## config.mk

```make
export PLATFORM = ihp-sg13g2
export DESIGN_NAME = dtcm_ctrl
export DESIGN_NICKNAME = d
export VERILOG_FILES = /design/src/rtl/dtcm_ctrl_pkg.sv /design/src/rtl/dtcm_rsp_fifo.sv /design/src/rtl/dtcm_ctrl.sv
export SDC_FILE = /design/constraint.sdc
export NUM_CORES = 1
export LEC_CHECK = 0
export BUFFER_PORTS_ARGS = -buffer_cell sg13g2_buf_2
export CAP_MARGIN = 20
export CORE_ASPECT_RATIO = 1.5
export CORE_UTILIZATION = 28
export CTS_CLUSTER_SIZE = 8
export DETAILED_ROUTE_END_ITERATION = 7
export MAX_ROUTING_LAYER = Metal4
export PLACE_DENSITY_LB_ADDON = 0.08
export SYNTH_ARGS = -nofsm -noshare
export SYNTH_HDL_FRONTEND = slang
export SYNTH_SLANG_ARGS = --single-unit
```

## constraint.sdc

```tcl
create_clock -name clk -period 1.2 [get_ports clk]
set_clock_uncertainty 0.2 [all_clocks]
set_input_delay 0.24 -clock clk [delete_from_list [all_inputs] [get_ports clk]]
set_output_delay 0.24 -clock clk [all_outputs]
set_load 0.02 [all_outputs]
```

## src/rtl/dtcm_ctrl_pkg.sv

```systemverilog
`default_nettype none
// ============================================================================
//  Module      : dtcm_ctrl_pkg
//  Description : Shared constants and types for the DTCM controller and its
//                response buffer (also usable by the ITCM controller).
//  Revision    : 1.0 - initial release
// ============================================================================
package dtcm_ctrl_pkg;

    // Byte address width of the data TCM
    localparam int C_DTCM_ADDR_WIDTH = 16;
    // Data width; one RAM word is one XLEN word
    localparam int C_XLEN            = 32;
    // RAM word address width (byte address minus the in-word offset)
    localparam int C_DTCM_RAM_AW     = C_DTCM_ADDR_WIDTH - 2;
    // Default number of response buffer entries
    localparam int C_RSP_DEPTH       = 2;

    typedef logic [C_XLEN-1:0] xword_t;

endpackage : dtcm_ctrl_pkg
`default_nettype wire

```

## src/rtl/dtcm_rsp_fifo.sv

```systemverilog
`default_nettype none
// ============================================================================
//  Module      : dtcm_rsp_fifo
//  Description : Synchronous FIFO with push/pop/occupancy count. Holds RAM
//                responses the LSU has not yet taken. DEPTH is a power of 2
//                so pointers wrap naturally.
//  Revision    : 1.0 - initial release
// ============================================================================
module dtcm_rsp_fifo #(
    parameter int WIDTH = 32,
    parameter int DEPTH = 2
) (
    input  logic                       clk,
    input  logic                       rst_n,
    input  logic                       push,
    input  logic [WIDTH-1:0]           din,
    input  logic                       pop,
    output logic [WIDTH-1:0]           dout,
    output logic [$clog2(DEPTH+1)-1:0] count,
    output logic                       empty
);

    localparam int              PW        = $clog2(DEPTH);
    localparam int              CW        = $clog2(DEPTH + 1);
    localparam logic [PW-1:0]   C_PTR_ONE = PW'(1);
    localparam logic [CW-1:0]   C_CNT_ONE = CW'(1);
    localparam logic [CW-1:0]   C_DEPTH   = CW'(DEPTH);

    logic [WIDTH-1:0] r_mem [DEPTH];
    logic [PW-1:0]    r_wr_ptr;
    logic [PW-1:0]    r_rd_ptr;
    logic [CW-1:0]    r_count;

    logic             w_full;
    logic             w_empty;
    logic             w_do_push;
    logic             w_do_pop;

    assign w_full    = (r_count == C_DEPTH);
    assign w_empty   = (r_count == '0);
    assign w_do_push = push & ~w_full;
    assign w_do_pop  = pop & ~w_empty;

    // Storage array write; contents need no reset since count gates validity
    always_ff @(posedge clk) begin
        if (w_do_push) begin
            r_mem[r_wr_ptr] <= din;
        end
    end

    // Pointer and occupancy bookkeeping; push+pop leaves count unchanged
    always_ff @(posedge clk) begin
        if (!rst_n) begin
            r_wr_ptr <= '0;
            r_rd_ptr <= '0;
            r_count  <= '0;
        end else begin
            if (w_do_push) begin
                r_wr_ptr <= r_wr_ptr + C_PTR_ONE;
            end
            if (w_do_pop) begin
                r_rd_ptr <= r_rd_ptr + C_PTR_ONE;
            end
            case ({w_do_push, w_do_pop})
                2'b10:   r_count <= r_count + C_CNT_ONE;
                2'b01:   r_count <= r_count - C_CNT_ONE;
                default: r_count <= r_count;
            endcase
        end
    end

    // A push into a full buffer would drop a response
    assert property (@(posedge clk) disable iff (!rst_n) !(push && w_full))
        else $error("dtcm_rsp_fifo: push while full");

    assign dout  = r_mem[r_rd_ptr];
    assign count = r_count;
    assign empty = w_empty;

endmodule : dtcm_rsp_fifo
`default_nettype wire

```

## src/rtl/dtcm_ctrl.sv

```systemverilog
`default_nettype none
// ============================================================================
//  Module      : dtcm_ctrl
//  Description : Data-TCM controller between the LSU and a single-port,
//                byte-maskable synchronous SRAM (1-cycle read latency).
//                One response per command, strictly in order; a small
//                response buffer absorbs LSU back-pressure.
//  Revision    : 1.0 - initial release
// ============================================================================
module dtcm_ctrl
    import dtcm_ctrl_pkg::*;
#(
    parameter int DTCM_ADDR_WIDTH = C_DTCM_ADDR_WIDTH,
    parameter int XLEN            = C_XLEN,
    parameter int RSP_DEPTH       = C_RSP_DEPTH
) (
    input  logic                         clk,
    input  logic                         rst_n,
    input  logic                         lsu2dtcm_cmd_valid,
    output logic                         lsu2dtcm_cmd_ready,
    input  logic                         lsu2dtcm_cmd_read,
    input  logic [DTCM_ADDR_WIDTH-1:0]   lsu2dtcm_cmd_addr,
    input  logic [XLEN-1:0]              lsu2dtcm_cmd_wdata,
    input  logic [XLEN/8-1:0]            lsu2dtcm_cmd_wmask,
    output logic                         lsu2dtcm_rsp_valid,
    input  logic                         lsu2dtcm_rsp_ready,
    output logic [XLEN-1:0]              lsu2dtcm_rsp_rdata,
    output logic                         dtcm_ram_cs,
    output logic                         dtcm_ram_we,
    output logic [DTCM_ADDR_WIDTH-3:0]   dtcm_ram_addr,
    output logic [XLEN/8-1:0]            dtcm_ram_wem,
    output logic [XLEN-1:0]              dtcm_ram_din,
    input  logic [XLEN-1:0]              dtcm_ram_dout
);

    localparam int            CW      = $clog2(RSP_DEPTH + 1);
    localparam logic [CW-1:0] C_DEPTH = CW'(RSP_DEPTH);

    logic            r_inflight;
    logic            r_inflight_read;

    logic            w_accept;
    logic [CW-1:0]   w_occupancy;
    logic [XLEN-1:0] w_resp_data;
    logic            w_bypass;
    logic            w_push;
    logic            w_pop;
    logic [XLEN-1:0] w_fifo_dout;
    logic [CW-1:0]   w_fifo_count;
    logic            w_fifo_empty;
    logic            w_unused_addr_lsb;

    // Reserve a buffer slot for every accepted command, including the one
    // whose RAM access is still in flight; depends on registered state only.
    assign w_occupancy        = w_fifo_count + {{(CW-1){1'b0}}, r_inflight};
    assign lsu2dtcm_cmd_ready = (w_occupancy < C_DEPTH);
    assign w_accept           = lsu2dtcm_cmd_valid & lsu2dtcm_cmd_ready;

    // RAM is driven straight from the command in the accepting cycle
    assign dtcm_ram_cs   = w_accept;
    assign dtcm_ram_we   = w_accept & ~lsu2dtcm_cmd_read;
    assign dtcm_ram_addr = lsu2dtcm_cmd_addr[DTCM_ADDR_WIDTH-1:2];
    assign dtcm_ram_wem  = lsu2dtcm_cmd_wmask;
    assign dtcm_ram_din  = lsu2dtcm_cmd_wdata;

    // Byte offset is irrelevant to a word-wide RAM
    assign w_unused_addr_lsb = ^lsu2dtcm_cmd_addr[1:0];

    // Track the access issued this cycle so its data is captured next cycle
    always_ff @(posedge clk) begin
        if (!rst_n) begin
            r_inflight      <= 1'b0;
            r_inflight_read <= 1'b0;
        end else begin
            r_inflight      <= w_accept;
            r_inflight_read <= w_accept & lsu2dtcm_cmd_read;
        end
    end

    // Stores answer with zero data
    assign w_resp_data = r_inflight_read ? dtcm_ram_dout : '0;

    // Buffered responses are older than the in-flight one, so they go first;
    // with an empty buffer and a ready LSU the RAM data skips the buffer.
    assign w_bypass = w_fifo_empty & r_inflight & lsu2dtcm_rsp_ready;
    assign w_push   = r_inflight & ~w_bypass;
    assign w_pop    = ~w_fifo_empty & lsu2dtcm_rsp_ready;

    assign lsu2dtcm_rsp_valid = ~w_fifo_empty | r_inflight;
    assign lsu2dtcm_rsp_rdata = w_fifo_empty ? w_resp_data : w_fifo_dout;

    dtcm_rsp_fifo #(
        .WIDTH (XLEN),
        .DEPTH (RSP_DEPTH)
    ) u_rsp_fifo (
        .clk   (clk),
        .rst_n (rst_n),
        .push  (w_push),
        .din   (w_resp_data),
        .pop   (w_pop),
        .dout  (w_fifo_dout),
        .count (w_fifo_count),
        .empty (w_fifo_empty)
    );

endmodule : dtcm_ctrl
`default_nettype wire

```

==> run metrics, run 1 <==
status=finished, violations left; failing checks=fanout limit, setup timing; area grow syn2layout=44.4%; die width=165 um; Distinct cells, synth=25; Rows=51; Max Root-Sink Buffers=2; clock transition at the registers of the reported paths=0.03 ns; Well Taps=0; RR Startpoint=u_rsp_fifo.count[0]; largest family of logic cells by synthesized area=multiplexers; Critical Path Most Common Cell=buf_8; CTS tree=built; element type at the critical path end=output port; sequential power share=48.6%; DR WL/cell=25.5 um; post-detail-place hpwl=10200 um; Detailed Routing Iterations Pass 1=3; R2R Setup Slk=0.03 ns; CP Data Arrival Time=1.06 ns; mux cell area share after synthesis=33.1%; kind of critical path=reg2out; startpoint types=flop; Worst-Margin Slew=0.168 ns; n_diodes=0; global-route wire length before repair=20200 um; Reg2Reg Depth=7; Top FF cell, synth=dfrbpq_1; setup TNS=-10.15 ns; leading cell type in the layout, fill and taps excluded=mux2_1; core area=0.0250 sq mm; most frequent cells in the layout=mux2_1, tiehi, dfrbpq_1; Hold Crit Endpoint=u_rsp_fifo.r_mem[1][24]; P_sw=1.15 mW; GR Overflow Total=0; via count of the first global-routing pass=3043; delay-heaviest family, CP=multiplexers; final worst slack=-0.300 ns; Comb pwr share=10.1%; Max-Cap Viols=0; Pins Over Slew Limit=0; Boundary Pins=175; number of synthesized register bits=71; Initial DRC Count=49; hold path start=dtcm_ram_dout[24]; share of cells above drive strength 1=32.8%; Slowest cell on crit path=dfrbpq_2; routed vias/inst=4.92; Max Fclk=667 MHz; IO buf count=72; Slew headroom=93.3%; Tot GR Track Use=6.79%; worst r2r dst=u_rsp_fifo.r_mem[1][9]; LEAKAGE=1020 nW; Clk Latency, worst-skew pair=0.29 ns; Buf/Inv on CP=3; sequential fraction of the synthesis area=49.0%; htree depth=4; pwr/cell area=692 mW/mm^2; Hold Crit Class=in2reg; CTS buffer count=17; CP peak stage delay=0.20 ns; Clock Power Share=41.2%; Syn. warnings=1; RSZ-0062 raised after global routing=true; post-synthesis xor/xnor area fraction=0.613%; Worst Path Required=0.76 ns; syn_area_per_cell=21.1 sq um; minimum clock period=1.50 ns; Setup violations, final=36; root buffer cell=buf_8; die height=230 um; fin cells=516; Routed WL=13200 um; DRC violations left=0; gpl congestion=0.648; crit share post-route=125%; cell internal pwr=5.95 mW; post-synthesis compound-gate area fraction=1.35%; clock sink total=71; cell count after synthesis=337; Peak VDD IR=10.0 mV; pin count of the biggest net entering global routing=17; nets=592; initial antenna violation count=0; final hold vios=0; Switching Share=16.2%; dpl cells=473; Simple-Gate Fraction of Synth Area=6.56%; Initial Utilization=28.4%; Detail Route Antenna Nets=0; mapped cell area=0.00710 sq mm; max-fanout violation count=1; cells along the critical path=buf_8 -> buf_8 -> mux2_1 -> mux2_2 -> buf_8; CP max FO=5; Hold Path Depth=3; Place WS=-0.177 ns; die area=0.0380 sq mm; DR vias=2538
[worst max-delay path by stage]
stage	end	slack, ns	cells past startpoint
3_5_place_dp	u_rsp_fifo.r_mem[0][0]	-0.18	5
3_3_place_gp	u_rsp_fifo.r_mem[0][0]	-0.16	5
2_1_floorplan	lsu2dtcm_rsp_rdata[11]	-0.005	4
4_1_cts	lsu2dtcm_rsp_rdata[23]	-0.35	5
5_1_grt	lsu2dtcm_rsp_rdata[19]	-0.37	5
6_report	lsu2dtcm_rsp_rdata[18]	-0.30	5
[routing by layer]
layer	share of wire, %	global-route usage [%]	routed length, um
Metal2	55	11.8	7230
Metal3	45	8.06	5890
Metal4	0.39	0.167	52
Metal5	0	-	0
[synthesized netlist by cell type, drive strengths merged, types with 2 or more instances]
library cell	instances	area, sq um
dfrbpq	71	3480
xnor2	2	29.0
inv	5	27.2
nand2	3	21.8
o21ai	3	27.2
nand3b	2	25.4
and2	33	299
nor3	2	18.1
mux2	129	2350
nor2	5	39.9
a21oi	5	56.2
nand2b	3	27.2
buf	68	637
[repair_timing]
item / in CTS / in global routing
hold buffers: 3 / 0
setup buffers: 6 / 2
pin swaps: 4 / 1
endpoints found under the hold margin: 3 / 0
endpoints found under the setup margin: 68 / 50
gates resized for setup: 50 / 6
[power groups by stage]
| stage | Sequential, mW | Clock [mW] | Combinational [mW] |
|---|---|---|---|
| 3_3_place_gp | 3.48 | 0 | 0.601 |
| 5_1_grt | 3.46 | 3.10 | 0.775 |
| 2_1_floorplan | 3.46 | 0 | 0.480 |
| 3_5_place_dp | 3.48 | 0 | 0.604 |
| 6_report | 3.45 | 2.93 | 0.720 |
| 4_1_cts | 3.45 | 3.00 | 0.708 |
[worst reg2reg max path, delay by kind of cell, from the launching register on]
family,cells,stage delay [ns]
buf+inv,5,0.43
flops,1,0.19
mux,1,0.16
compound gates,1,0.09
[stage by stage]
step / utilization (%) / power (mW) / area, sq um / hold WS (ns)
floorplan: - / 3.94 / 7720 / 0.0986
global placement: 34.5 / 4.08 / 8610 / 0.108
detailed placement: 34.5 / 4.09 / 8610 / 0.110
CTS: 40.6 / 7.16 / 10100 / 0.0172
global route: 41.1 / 7.33 / 10300 / 0.0162
finish: 41.1 / 7.10 / 10300 / 0.0357
[area by class of cell]
| type | instances | area [sq um] |
|---|---|---|
| inverters | 5 | 29.0 |
| flip-flops and latches | 71 | 3490 |
| clock buffers | 23 | 793 |
| clock inverters | 9 | 49.0 |
| repair buffers | 145 | 2380 |
| fillers | 1534 | 14700 |
| tie cells | 71 | 515 |
| multi-input cells | 192 | 3010 |
[logic make-up after synthesis]
group | count (synthesis)
flops | 71
xor+xnor | 3
mux | 129
compound gates | 9
simple gates | 51
buf+inv | 73
other cells | 1
[flip-flops by register name, indices dropped and copies added, names as in the netlist, named ones only]
name / flops
u_rsp_fifo.r_wr_ptr: 1
r_inflight_read: 1
u_rsp_fifo.r_rd_ptr: 1
u_rsp_fifo.r_mem: 64
u_rsp_fifo.count: 2
r_inflight: 1
Note: power is estimated with default switching activity, not from simulation.
==> inputs of run 2 (changes only) <==
- ABC_AREA: unset -> 1
==> run 2 against run 1 <==
The run still ends with fanout limit, setup timing unresolved. Combinational power increased to 3.9 times the previous value. Global-route usage increased by 0.20 points. First-iteration DRC count increased by 78%. Final area decreased by 0.28%. Critical path type unchanged. Largest power group unchanged. Highest routed layer unchanged.
==> run metrics, run 2 <==
Initial DRC Count=87; area grow syn2layout=46.1%; Commonest cells post-synth=o21ai_1, nand2_1, dfrbpq_1, nand2b_1, buf_1; crit share post-route=126%; root buffer cell=buf_8; CP max FO=7; Pins Over Slew Limit=0; via count of the first global-routing pass=3598; Tot GR Track Use=6.99%; fin cells=690; Clk Latency, worst-skew pair=0.29 ns; Placed Area=0.00864 sq mm; max reg flops=64; DR WL/cell=19.9 um; Syn. warnings=1; post-layout instance area=0.0102 sq mm; number of synthesized register bits=71; max-fanout violation count=1; DR vias=3346; leading cell type in the layout, fill and taps excluded=o21ai_1; pwr/cell area=929 mW/mm^2; Place WS=-0.131 ns; Max-Cap Viols=0; overall power=9.51 mW; post-detail-place hpwl=10700 um; syn_area_per_cell=14.5 sq um; CTS buffer count=17; n_diodes=0; fin util=42.1%; minimum clock period=1.51 ns; Distinct cells, synth=20; Worst Path Required=0.76 ns; core area=0.0243 sq mm; Initial Utilization=28.8%; cell count after synthesis=482; Synth area leaders=dfrbpq_1, o21ai_1, nand2_1; Hold Crit Class=in2reg; Top reg by flops=u_rsp_fifo.r_mem; gpl congestion=0.609; most repeated cell in the gate-level netlist after synthesis=o21ai_1; IO buf count=72; kind of critical path=reg2out; mapped cell area=0.00700 sq mm; cells along the critical path=nor2_2 -> buf_1 -> buf_8 -> nand2b_1 -> o21ai_1 -> buf_2; Detailed Routing Iterations Pass 1=4; final worst slack=-0.310 ns; CP peak stage delay=0.19 ns; sequential fraction of the synthesis area=49.7%; Detail Route Antenna Nets=0; Synth area leader=dfrbpq_1; cts hold-fix bufs=2; Worst-Margin Slew=0.168 ns; Multi-input gate area=0.00277 sq mm; Peak VDD IR=18.6 mV; Well Taps=0; global-route wire length before repair=21500 um; routed vias/inst=4.85; CTS tree=built; Top FF cell, synth=dfrbpq_1; startpoint types=flop; die width=164 um; setup TNS=-11.73 ns; die height=229 um; Boundary Pins=175; Reg area=0.00348 sq mm; Slowest cell on crit path=dfrbpq_2; pin count of the biggest net entering global routing=17; Routed WL=13700 um; Setup violations, final=92; CP Data Arrival Time=1.07 ns; Slew headroom=93.3%; DRC violations left=0; nets=772; initial antenna violation count=0; top cell type's share of synthesized area=49.7%; element type at the critical path end=output port; clock sink total=71; die area=0.0375 sq mm; GR Overflow Total=0; LEAKAGE=946 nW; Rows=50; final hold slack=0.00596 ns; Max Fclk=662 MHz; status=finished, violations left; Max Root-Sink Buffers=2; RSZ-0062 raised after global routing=true; Fillers=1568; share of cells above drive strength 1=24.1%; failing checks=fanout limit, setup timing; final hold vios=0; htree depth=4; dpl cells=648; clock transition at the registers of the reported paths=0.03 ns; most frequent cells in the layout=o21ai_1, nand2_1, buf_2
==> run 2: cell types whose count changed in the layout (fill, tap and decap cells not counted), moves of 33 or more <==
cell,change
buf_2,+35
nand2_1,+94
mux2_1,-96
o21ai_1,+127
mux2_2,-33
nand2b_1,+62
==> run 2: critical path: cells and delay by family, from the launching register on <==
family                 cells  cell delay, ns
AND/OR/NAND/NOR            2            0.18
flip-flops                 1            0.19
AO/OA/AOI/OAI              1            0.07
buffers and inverters      3            0.34
==> run 2: area by class of cell <==
type                       instances  area share (%)
timing repair buffer             194            25.6
sequential                        71            34.1
tie                               71            5.04
multi-input combinational        321            27.0
clock buffer                      17            7.33
clock inverter                     9           0.479
inverter                           7           0.426
==> run 2: layer usage <==
metal	vias to the layer above	share of wire, %	GRT usage, %	wire length, um
Metal1	1916	-	-	-
Metal2	1394	57	12.5	7810
Metal3	36	42	7.92	5830
Metal4	0	0.64	0.252	88
Metal5	-	0	-	0
==> run 2: timing repair <==
item	CTS	global route
resized for setup	48	11
endpoints found under the hold margin	9	1
setup buffers	11	4
pin swaps	9	2
cloned	0	0
endpoints found under the setup margin	72	102
==> run 2: cells by family after synthesis <==
group	after synthesis	synth area share, %
other	1	0.104
AND/OR/NAND/NOR	187	21.5
XOR/XNOR	1	0.207
buffers and inverters	89	11.2
flip-flops	71	49.7
AO/OA/AOI/OAI	133	17.2
==> run 2: final timing paths <==
kind                          start                      to  slack [ns]  depth (start not counted)
max             u_rsp_fifo.count[1]   lsu2dtcm_rsp_rdata[0]       -0.31                          6
max reg2reg     u_rsp_fifo.count[1]     u_rsp_fifo.r_wr_ptr       -0.13                         13
min              lsu2dtcm_cmd_valid              r_inflight       0.006                          4
min reg2reg  u_rsp_fifo.r_mem[1][6]  u_rsp_fifo.r_mem[1][6]        0.08                          2
==> run 2: report_power, final <==
part           switching, mW  internal, mW
registers              0.133          3.75
clock network          0.817          2.01
logic                   1.32          1.48
==> inputs of run 3 (changes only) <==
==> constraint.sdc (replaced) <==
create_clock -name clk -period 1.2 [get_ports clk]
set_clock_uncertainty 0.2 [all_clocks]
set_input_delay 0.12 -clock clk [delete_from_list [all_inputs] [get_ports clk]]
set_output_delay 0.12 -clock clk [all_outputs]
set_load 0.02 [all_outputs]
==> run 3 against run 2 <==
The flow finishes with violations (hold timing, fanout limit, setup timing). Count of clock-buffer cells in the layout unchanged. Via count up 2.0%. Fmax up 4.9%. Worst hold slack worse by 0.18 ns. Sequential cell count unchanged. Wire length up 0.53%. Cell count up 1.0%. Sequential share of layout area down 0.13 points. Clock power about the same. Die area unchanged. Largest cell class unchanged. Highest routed layer unchanged.
==> run metrics, run 3 (synthesis gave the netlist of run 2 again) <==
Pins Over Slew Limit=0; CP Data Arrival Time=1.12 ns; Detailed Routing Iterations Pass 1=4; RSZ-0062 raised after global routing=true; CP peak stage delay=0.18 ns; nets=779; clock sink total=71; crit share post-route=120%; max reg flops=64; area grow syn2layout=46.7%; Slew headroom=93.1%; Slowest cell on crit path=dfrbpq_2; Reg2Reg Depth=12; CTS tree=built; LEAKAGE=944 nW; max-fanout violation count=1; htree depth=4; Peak VDD IR=14.6 mV; Clk Latency, worst-skew pair=0.30 ns; cells along the critical path=nor2_2 -> buf_2 -> buf_8 -> buf_2 -> nand2b_1 -> o21ai_1 -> buf_2; final hold vios=32; IO buf count=72; Placed Area=0.00822 sq mm; Max Fclk=695 MHz; R2R Setup Slk=-0.13 ns; clock transition at the registers of the reported paths=0.03 ns; DRC violations left=0; fin cells=697; Max Root-Sink Buffers=2; Setup violations, final=95; Max-Cap Viols=0; post-layout instance area=0.0103 sq mm; kind of critical path=reg2out; most frequent cells in the layout=o21ai_1, nand2_1, buf_2; final worst slack=-0.240 ns; element type at the critical path end=output port; share of cells above drive strength 1=25.8%; Worst Path Required=0.88 ns; DR WL/cell=19.8 um; die width=164 um; crit path capture=lsu2dtcm_rsp_rdata[6]; Hold Crit Class=in2reg; hold path start=dtcm_ram_dout[14]; CP startpoint=u_rsp_fifo.count[1]; root buffer cell=buf_8; die area=0.0375 sq mm; Rows=50; initial antenna violation count=0; Critical Path Most Common Cell=buf_2; Boundary Pins=175; global-route wire length before repair=22000 um; gpl congestion=0.612; CP max FO=7; die height=229 um; CTS buffer count=17; GR Overflow Total=0; post-detail-place hpwl=10400 um; Routed WL=13800 um; pwr/cell area=962 mW/mm^2; worst r2r dst=u_rsp_fifo.r_wr_ptr; leading cell type in the layout, fill and taps excluded=o21ai_1; Fillers=1562; Worst-Margin Slew=0.172 ns; failing checks=hold timing, fanout limit, setup timing; cts hold-fix bufs=20; n_diodes=0; Well Taps=0; startpoint types=flop; RR Startpoint=u_rsp_fifo.count[1]; dpl cells=614; DR vias=3414; routed vias/inst=4.90; Initial Utilization=28.8%; Tot GR Track Use=7.15%; pin count of the biggest net entering global routing=17; core area=0.0243 sq mm; Top reg by flops=u_rsp_fifo.r_mem; Detail Route Antenna Nets=0; fin util=42.2%; final hold slack=-0.175 ns; minimum clock period=1.44 ns; via count of the first global-routing pass=3599; Initial DRC Count=84; Place WS=-0.123 ns; status=finished, violations left
-- run 3: cell types whose count changed in the layout (fill, tap and decap cells not counted), moves of 5 or more --
cell,before,now
nand2_2,10,15
buf_16,32,22
dlygate4sd3_1,2,20
buf_8,24,35
buf_1,64,44
nand2_1,97,92
buf_2,80,88
-- run 3: metal layers --
layer,global-route usage (%),wire length [um],vias up
Metal4,0.216,95,0
Metal1,-,-,1934
Metal3,8.27,6040,46
Metal5,-,0,-
Metal2,12.7,7670,1434
-- run 3: worst min-delay path by stage --
stage,end,slack [ns],cells past startpoint
global placement,dtcm_ram_addr[13],0.04,0
detailed placement,dtcm_ram_addr[13],0.04,0
CTS,u_rsp_fifo.r_mem[1][14],-0.19,3
global route,u_rsp_fifo.r_mem[1][14],-0.19,3
floorplan,u_rsp_fifo.count[0],0.006,2
finish,u_rsp_fifo.r_mem[0][14],-0.18,3
-- run 3: metrics by stage --
step / setup TNS, ns / total power [mW]
final: -10.53 / 9.88
after global routing: -19.79 / 10.4
after CTS: -8.47 / 9.66
after detailed placement: -1.11 / 6.09
after global placement: -0.0401 / 6.05
after floorplan: 0 / 5.24
-- run 3: cell type report --
cell class | instances | area (sq um) | area share [%]
inverters | 7 | 43.5 | 0.424
clock buffers | 17 | 749 | 7.30
repair buffers | 201 | 2650 | 25.8
clock inverters | 9 | 49.0 | 0.477
tie cells | 71 | 515 | 5.02
multi-input cells | 321 | 2780 | 27.1
flip-flops and latches | 71 | 3490 | 33.9
-- run 3: critical path: cells and delay by family, from the launching register on --
kind,cells,cell delay (ns)
DFF,1,0.18
and+or+nand+nor,2,0.16
AOI/OAI and AO/OA,1,0.06
buffers and inverters,4,0.42
-- run 3: report_power, final --
| part | switching [mW] | internal, mW |
|---|---|---|
| registers | 0.127 | 3.75 |
| logic | 1.37 | 1.79 |
| clock network | 0.832 | 2.01 |
| total | 2.33 | 7.55 |
-- run 3: repair_timing --
action / in CTS / in global routing
endpoints found under the hold margin: 71 / 32
setup buffers: 26 / 13
gates resized for setup: 59 / 35
setup endpoints to repair: 47 / 100
pin swaps: 7 / 7
cloned: 0 / 0
